File: src/rtl/ysyx_22040365_pkg.sv
// Shared definitions for the NPC write-back controller: default widths and
// the requester identifiers used by the round-robin arbiter.
package ysyx_22040365_pkg;

    localparam int ADDR_WIDTH_DEF = 5;
    localparam int DATA_WIDTH_DEF = 64;

    typedef enum logic {
        REQ_LSU = 1'b0,
        REQ_EXU = 1'b1
    } req_e;

endpackage

File: src/rtl/ysyx_22040365_scoreboard.sv
// Pending-write scoreboard: one bit per architectural register, set when an
// instruction writing that register issues and cleared when its write-back
// reaches the register file. Register 0 never reports a pending write.
module ysyx_22040365_scoreboard
    import ysyx_22040365_pkg::*;
#(
    parameter int ADDR_WIDTH = ADDR_WIDTH_DEF
) (
    input  logic                  clk,
    input  logic                  rst,
    input  logic                  set_en_i,
    input  logic [ADDR_WIDTH-1:0] set_idx_i,
    input  logic                  clr_en_i,
    input  logic [ADDR_WIDTH-1:0] clr_idx_i,
    input  logic [ADDR_WIDTH-1:0] rs1_i,
    input  logic [ADDR_WIDTH-1:0] rs2_i,
    input  logic [ADDR_WIDTH-1:0] rd_i,
    output logic                  rs1_busy_o,
    output logic                  rs2_busy_o,
    output logic                  rd_busy_o
);

    localparam int NREG = 1 << ADDR_WIDTH;

    logic [NREG-1:0] sb_q;
    logic [NREG-1:0] sb_d;

    // Next-state: clear first so a same-cycle set on the same bit wins.
    always_comb begin
        sb_d = sb_q;
        if (clr_en_i) begin
            sb_d[clr_idx_i] = 1'b0;
        end
        if (set_en_i && (set_idx_i != '0)) begin
            sb_d[set_idx_i] = 1'b1;
        end
        sb_d[0] = 1'b0;
    end

    // Scoreboard state register.
    always_ff @(posedge clk) begin
        if (rst) begin
            sb_q <= '0;
        end else begin
            sb_q <= sb_d;
        end
    end

    // Flag an issue to a register whose previous write is still in flight.
    always_ff @(posedge clk) begin
        if (!rst && set_en_i && (set_idx_i != '0)) begin
            assert (!sb_q[set_idx_i])
                else $warning("scoreboard: issue to already-pending register %0d", set_idx_i);
        end
    end

    assign rs1_busy_o = sb_q[rs1_i];
    assign rs2_busy_o = sb_q[rs2_i];
    assign rd_busy_o  = sb_q[rd_i];

endmodule

File: src/rtl/ysyx_22040365_wb_ctrl.sv
// Write-back controller: round-robin arbitration of the single register-file
// write port between EXU and LSU, a registered write stage, and the pending
// write scoreboard used by issue for RAW/WAW hazard detection.
module ysyx_22040365_wb_ctrl
    import ysyx_22040365_pkg::*;
#(
    parameter int ADDR_WIDTH = ADDR_WIDTH_DEF,
    parameter int DATA_WIDTH = DATA_WIDTH_DEF
) (
    input  logic                  clk,
    input  logic                  rst,
    input  logic                  exu_valid,
    output logic                  exu_ready,
    input  logic [ADDR_WIDTH-1:0] exu_rd,
    input  logic [DATA_WIDTH-1:0] exu_data,
    input  logic                  lsu_valid,
    output logic                  lsu_ready,
    input  logic [ADDR_WIDTH-1:0] lsu_rd,
    input  logic [DATA_WIDTH-1:0] lsu_data,
    input  logic                  iss_valid,
    input  logic [ADDR_WIDTH-1:0] iss_rd,
    input  logic [ADDR_WIDTH-1:0] rs1,
    input  logic [ADDR_WIDTH-1:0] rs2,
    output logic                  rs1_busy,
    output logic                  rs2_busy,
    output logic                  rd_busy,
    output logic                  rf_wen,
    output logic [ADDR_WIDTH-1:0] rf_waddr,
    output logic [DATA_WIDTH-1:0] rf_wdata
);

    req_e                  prio_q;
    req_e                  prio_d;
    logic                  exu_xfer;
    logic                  lsu_xfer;
    logic                  wen_d;
    logic [ADDR_WIDTH-1:0] waddr_d;
    logic [DATA_WIDTH-1:0] wdata_d;
    logic                  rf_wen_q;
    logic [ADDR_WIDTH-1:0] rf_waddr_q;
    logic [DATA_WIDTH-1:0] rf_wdata_q;

    // Ready depends only on the other requester and the pointer, never on
    // the requester's own valid, so there is no valid->ready loop.
    assign exu_ready = !rst && (!lsu_valid || (prio_q == REQ_EXU));
    assign lsu_ready = !rst && (!exu_valid || (prio_q == REQ_LSU));
    assign exu_xfer  = exu_valid && exu_ready;
    assign lsu_xfer  = lsu_valid && lsu_ready;

    // Arbitration: pick the winner's payload and hand priority to the loser.
    always_comb begin
        prio_d  = prio_q;
        wen_d   = 1'b0;
        waddr_d = rf_waddr_q;
        wdata_d = rf_wdata_q;
        if (exu_xfer) begin
            prio_d = REQ_LSU;
            if (exu_rd != '0) begin
                wen_d   = 1'b1;
                waddr_d = exu_rd;
                wdata_d = exu_data;
            end
        end else if (lsu_xfer) begin
            prio_d = REQ_EXU;
            if (lsu_rd != '0) begin
                wen_d   = 1'b1;
                waddr_d = lsu_rd;
                wdata_d = lsu_data;
            end
        end
    end

    // Priority pointer and registered write-port stage.
    always_ff @(posedge clk) begin
        if (rst) begin
            prio_q     <= REQ_LSU;
            rf_wen_q   <= 1'b0;
            rf_waddr_q <= '0;
            rf_wdata_q <= '0;
        end else begin
            prio_q     <= prio_d;
            rf_wen_q   <= wen_d;
            rf_waddr_q <= waddr_d;
            rf_wdata_q <= wdata_d;
        end
    end

    // A write registered just before reset rises is dropped, not committed.
    assign rf_wen   = rf_wen_q && !rst;
    assign rf_waddr = rf_waddr_q;
    assign rf_wdata = rf_wdata_q;

    ysyx_22040365_scoreboard #(
        .ADDR_WIDTH (ADDR_WIDTH)
    ) u_scoreboard (
        .clk        (clk),
        .rst        (rst),
        .set_en_i   (iss_valid),
        .set_idx_i  (iss_rd),
        .clr_en_i   (rf_wen),
        .clr_idx_i  (rf_waddr),
        .rs1_i      (rs1),
        .rs2_i      (rs2),
        .rd_i       (iss_rd),
        .rs1_busy_o (rs1_busy),
        .rs2_busy_o (rs2_busy),
        .rd_busy_o  (rd_busy)
    );

endmodule

File: config.mk
export PLATFORM = ihp-sg13g2
export DESIGN_NAME = ysyx_22040365_wb_ctrl
export DESIGN_NICKNAME = d
export VERILOG_FILES = /design/src/rtl/ysyx_22040365_pkg.sv /design/src/rtl/ysyx_22040365_scoreboard.sv /design/src/rtl/ysyx_22040365_wb_ctrl.sv
export SDC_FILE = /design/constraint.sdc
export NUM_CORES = 1
export LEC_CHECK = 0
export BUFFER_PORTS_ARGS = -buffer_cell sg13g2_buf_2
export CELL_PAD_IN_SITES_DETAIL_PLACEMENT = 1
export CELL_PAD_IN_SITES_GLOBAL_PLACEMENT = 1
export CORE_MARGIN = 20
export CORE_UTILIZATION = 38
export CTS_BUF_LIST = sg13g2_buf_2
export CTS_CLUSTER_DIAMETER = 200
export DETAILED_ROUTE_END_ITERATION = 10
export GPL_ROUTABILITY_DRIVEN = 0
export PLACE_DENSITY_LB_ADDON = 0.2
export RECOVER_POWER = 25
export SYNTH_ARGS = -nofsm -noshare
export SYNTH_HDL_FRONTEND = slang
export SYNTH_SLANG_ARGS = --single-unit
File: constraint.sdc
create_clock -name clk -period 1.24 [get_ports clk]
set_input_delay 0.248 -clock clk [delete_from_list [all_inputs] [get_ports clk]]
set_output_delay 0.248 -clock clk [all_outputs]
set_load 0.02 [all_outputs]
## After elaboration in Yosys (flattened, before gate mapping)

Cells that the tools add are included.
Widths: inputs -> output; s select.

| storage, ports and cells | value |
|---|---|
| input port bits | 158 |
| register bits after elaboration | 103 |
| logic and storage cells | 61 |

| operators by class | value |
|---|---|
| equality and inequality tests | 1 |
| reduce and logical (&&, ||, !) cells | 20 |
| $lt $le $gt $ge | 6 |
| multiplexer cells | 24 |
| bitwise gates (word level) | 4 |

Operators with widths:

| cell | count |
|---|---|
| $mux 64 | 4 |
| $mux 32 | 2 |
| $and 32x32->32 | 1 |
| $not 32->32 | 1 |
| $or 32x32->32 | 1 |
| $lt 5x6->1 const B | 4 |
| $mux 5 | 4 |
| $bmux 1 s5 | 3 |
| $reduce_bool 5->1 | 3 |
| $demux 1 s5 | 2 |
| $ge 5x1->1 const B | 2 |
| $mux 1 | 9 |
| $logic_and 1x1->1 | 8 |
| $reduce_bool 2->1 | 2 |
| $logic_not 1->1 | 3 |
| $reduce_and 3->1 | 1 |
| $logic_or 1x1->1 | 2 |
| $ne 2x1->1 const B | 1 |
| $reduce_or 2->1 | 1 |
| $not 1->1 | 1 |

## Logic depth before layout (Yosys ltp)

| depth | value |
|---|---|
| depth after elaboration | 9 |
| mapped depth | 8 |

## Hierarchy

A second synthesis with hierarchy kept.

| unflattened totals | value |
|---|---|
| cells, all modules | 724 |
| area total of the unflattened synthesis | 12,356.0 µm² |

Modules (own cells, without submodules):

| module | cells an instance | seq. area each (µm²) | instances | area each (µm²) |
|---|---|---|---|---|
| ysyx_22040365_wb_ctrl | 488 | 3,478.2 | 1 | 8,168.4 |
| ysyx_22040365_scoreboard | 236 | 1,518.7 | 1 | 4,187.6 |

## Worst setup path before layout

OpenSTA, ideal clock, no wires.

| timing | value |
|---|---|
| kind | input-to-output |
| start point | input port rs1[2] |
| end point | output port rs1_busy |
| stages on the path | 5 |
| setup slack | -0.073 ns |
| arrival | 1.065 ns |
| cell sequence | buf_1 mux2_1 mux4_1 a22oi_1 nand3_1 |

| between the ends | value |
|---|---|
| longest elaborated chain between the ends | 2 |

RTL lines:

| what | line | RTL |
|---|---|---|
| from (decl) | ysyx_22040365_wb_ctrl.sv:22 | `input logic [ADDR_WIDTH-1:0] rs1,` |
| $bmux 1 s5 | ysyx_22040365_scoreboard.sv:57 | `assign rs1_busy_o = sb_q[rs1_i];` |
| $mux 1 (implied by the code) | ysyx_22040365_scoreboard.sv:57 |  |
| to (decl) | ysyx_22040365_wb_ctrl.sv:24 | `output logic rs1_busy,` |

Every way passes these cells. The select of a mux whose other input is x is not followed.

## Worst setup path after layout

| timing | value |
|---|---|
| start point | register u_scoreboard.sb_q[27] |
| end point | output port rs2_busy |

| between the ends | value |
|---|---|
| longest elaborated chain between the ends | 2 |

RTL lines:

| what | line | RTL |
|---|---|---|
| from (decl) | ysyx_22040365_scoreboard.sv:25 | `logic [NREG-1:0] sb_q;` |
| from (signal assigned) | ysyx_22040365_scoreboard.sv:43 | `sb_q <= '0;` |
| from (signal assigned) | ysyx_22040365_scoreboard.sv:45 | `sb_q <= sb_d;` |
| $bmux 1 s5 | ysyx_22040365_scoreboard.sv:58 | `assign rs2_busy_o = sb_q[rs2_i];` |
| $mux 1 (implied by the code) | ysyx_22040365_scoreboard.sv:58 |  |
| to (decl) | ysyx_22040365_wb_ctrl.sv:25 | `output logic rs2_busy,` |

Every way passes these cells. The select of a mux whose other input is x is not followed.

==> results.txt <==
Outcome = finished, violations left
Violations in the final reports = fanout limit, setup timing
Final hold viol count = 0
Setup WS post-layout = -226 ps
Max-cap violations = 0
Max-fanout violation count = 1
N_diodes = 0
Initial antenna violation count = 0
Worst Clk Skew = 23.5 ps
Core area = 30600 µm²
Setup crit start kind = register
CTS root buf = buf_2
Commonest non-fill, non-tap cells in the layout = buf_2, buf_1, tiehi, mux2_1, nand2b_1
Io pins = 233
R2R setup slack = -40 ps
TritonCTS Buffers = 17
WP data arrival = 1220 ps
Clk sinks = 102
Fin cells = 1093
Via-to-Cell Ratio = 5.26
Detail Route Antenna Nets = 0
First-pass GRT wire length = 45300 µm
Vias in the first global route = 6425
Highest Clock Rate = 0.682 GHz
Share of cells above drive strength 1 = 0.393
Final setup fails = 47
DRC = 0
Type of the worst min-delay path = in2reg
Via count = 5748
Worst skew pair latency = 370 ps
CP required = 990 ps
Router iterations before antenna repair = 4
Yosys cell types = 30
Largest net degree at the start of global routing = 17
GR Util All Layers = 0.0847
Placed Cells incl. Taps = 1036
Hpwl dp = 25300 µm
Yosys warns = 1
Starting Density = 0.387
Final WL = 30500 µm
Fin Setup TNS = -1180 ps
Post-Syn Area = 11900 µm²
PortBufs = 232
RSZ-0062 raised after global routing = yes
Final nets = 1243
Pins Over Slew Limit = 0
Pwr dens = 438 nW/µm²
Crit end category = output port
CTS tree = done
Htree depth = 4
Drt wl/cell = 27.9 µm
Syn_area_per_cell = 18.4 µm²
Hold buffers post-CTS = 0
Slew @ Worst Pin = 266 ps
Iteration-0 DRC Markers = 231
Area Growth Syn to Fin = 37.4%
Setup Crit Path Kind = reg2out
Num rows = 46
Grt ovf = 0
Relative slew margins = 0.894
Reg clk slew, reported paths = 100 ps
Die Span X = 217 µm
CTS max path bufs = 2
Lkg Pwr = 905 nW
FF+latch count, synth = 102
Tap cells = 0
Crit path max fanout = 4
Final period utilization = 1.18
Die area = 46900 µm²
Min Tclk post-route = 1470 ps
Cell count after synthesis = 645
Worst VDD drop = 6.72 mV
Most common cell after layout, fill and taps aside = buf_2
Die height = 217 µm
Post-synthesis sequential area ratio = 0.422
Pre-CTS setup slack = -358 ps
routing by layer:
metal   track usage  wire, µm  vias up
Metal5            0         0        -
Metal3        0.133     13000       75
Metal2        0.214     17100     2550
Metal4     0.000747       397        0
Metal1            -         -     3123
sequential cells by signal, indices dropped and copies added, names as in the netlist:
name and flops:
rf_wen_q 1, rf_waddr 5, prio_q 1, rf_wdata 64, u_scoreboard.sb_q 31
synth_stat cells:
cell | instances | area (µm²)
a21o_1 | 2 | 25.4
a21oi_1 | 24 | 218
nor4_2 | 2 | 43.5
inv_1 | 15 | 81.6
buf_2 | 11 | 99.8
and2_1 | 4 | 36.3
buf_1 | 24 | 174
nand4_1 | 2 | 21.8
nor2_1 | 39 | 283
nor2b_1 | 7 | 63.5
nand2_2 | 50 | 544
buf_4 | 7 | 102
nand2b_1 | 78 | 708
dfrbpq_1 | 102 | 5000
tiehi | 1 | 7.26
buf_16 | 6 | 272
mux4_1 | 20 | 762
nand3b_1 | 1 | 12.7
o21ai_1 | 10 | 90.7
nor4_1 | 3 | 32.7
a22oi_1 | 26 | 282
buf_8 | 7 | 165
mux2_1 | 80 | 1450
and3_1 | 3 | 38.1
nor3_2 | 2 | 32.7
nor3_1 | 13 | 118
a21oi_2 | 50 | 726
a221oi_1 | 7 | 102
nand3_1 | 5 | 45.4
nand2_1 | 44 | 319
worst paths after layout:
| path | start | end | cells past startpoint |
|---|---|---|---|
| hold / removal | lsu_valid | prio_q$_SDFFE_PP0P_ | 3 |
| setup / recovery | u_scoreboard.sb_q[27]$_SDFF_PP0_ | rs2_busy | 5 |
| hold reg to reg | rf_wdata[26]$_SDFFE_PP0P_ | rf_wdata[26]$_SDFFE_PP0P_ | 2 |
| setup reg to reg | prio_q$_SDFFE_PP0P_ | rf_wdata[12]$_SDFFE_PP0P_ | 8 |
report_power, final:
part	internal [mW]	switching [mW]
Sequential	4.59	0.0703
Clock	0.294	0.729
Combinational	0.819	0.638
cell families (layout without fill, tap and decap cells):
group / after synthesis / count (layout) / synth area share
DFF: 102 / 102 / 0.422
and+or+nand+nor: 253 / 253 / 0.194
AOI/OAI and AO/OA: 119 / 119 / 0.122
muxes: 100 / 100 / 0.187
buffers and inverters: 70 / 417 / 0.0755
other: 1 / 102 / 0.000612
timing repair:
| action | in CTS | in global routing |
|---|---|---|
| setup buffers | 17 | 13 |
| resized for setup | 33 | 61 |
| setup endpoints to repair | 35 | 65 |
| pin swaps | 7 | 20 |
worst max-delay path, cell delays in order, from the launching register on:
cell	delay [ps]
dfrbpq_2	230
buf_1	80
mux4_1	190
o21ai_1	120
a221oi_1	110
buf_2	120
stage by stage:
step / hold WS [ps] / area (µm²) / total power [mW] / util
after floorplan: 301 / 12600 / 5.55 / -
after global placement: 288 / 15200 / 6.03 / 0.496
after detailed placement: 291 / 15200 / 6.05 / 0.496
after CTS: 77.0 / 15600 / 7.04 / 0.511
after global routing: 52.1 / 16300 / 7.42 / 0.532
final: 109 / 16300 / 7.14 / 0.532
layout make-up:
class	count	area (µm²)
Multi-Input combinational cell	472	6010
Timing Repair Buffer	375	4210
Clock inverter	10	54.4
Sequential cell	102	5040
Tie cell	102	740
Fill cell	2100	14300
Inverter	15	83.5
Clock buffer	17	154
Note: power is estimated with default switching activity, not from simulation.
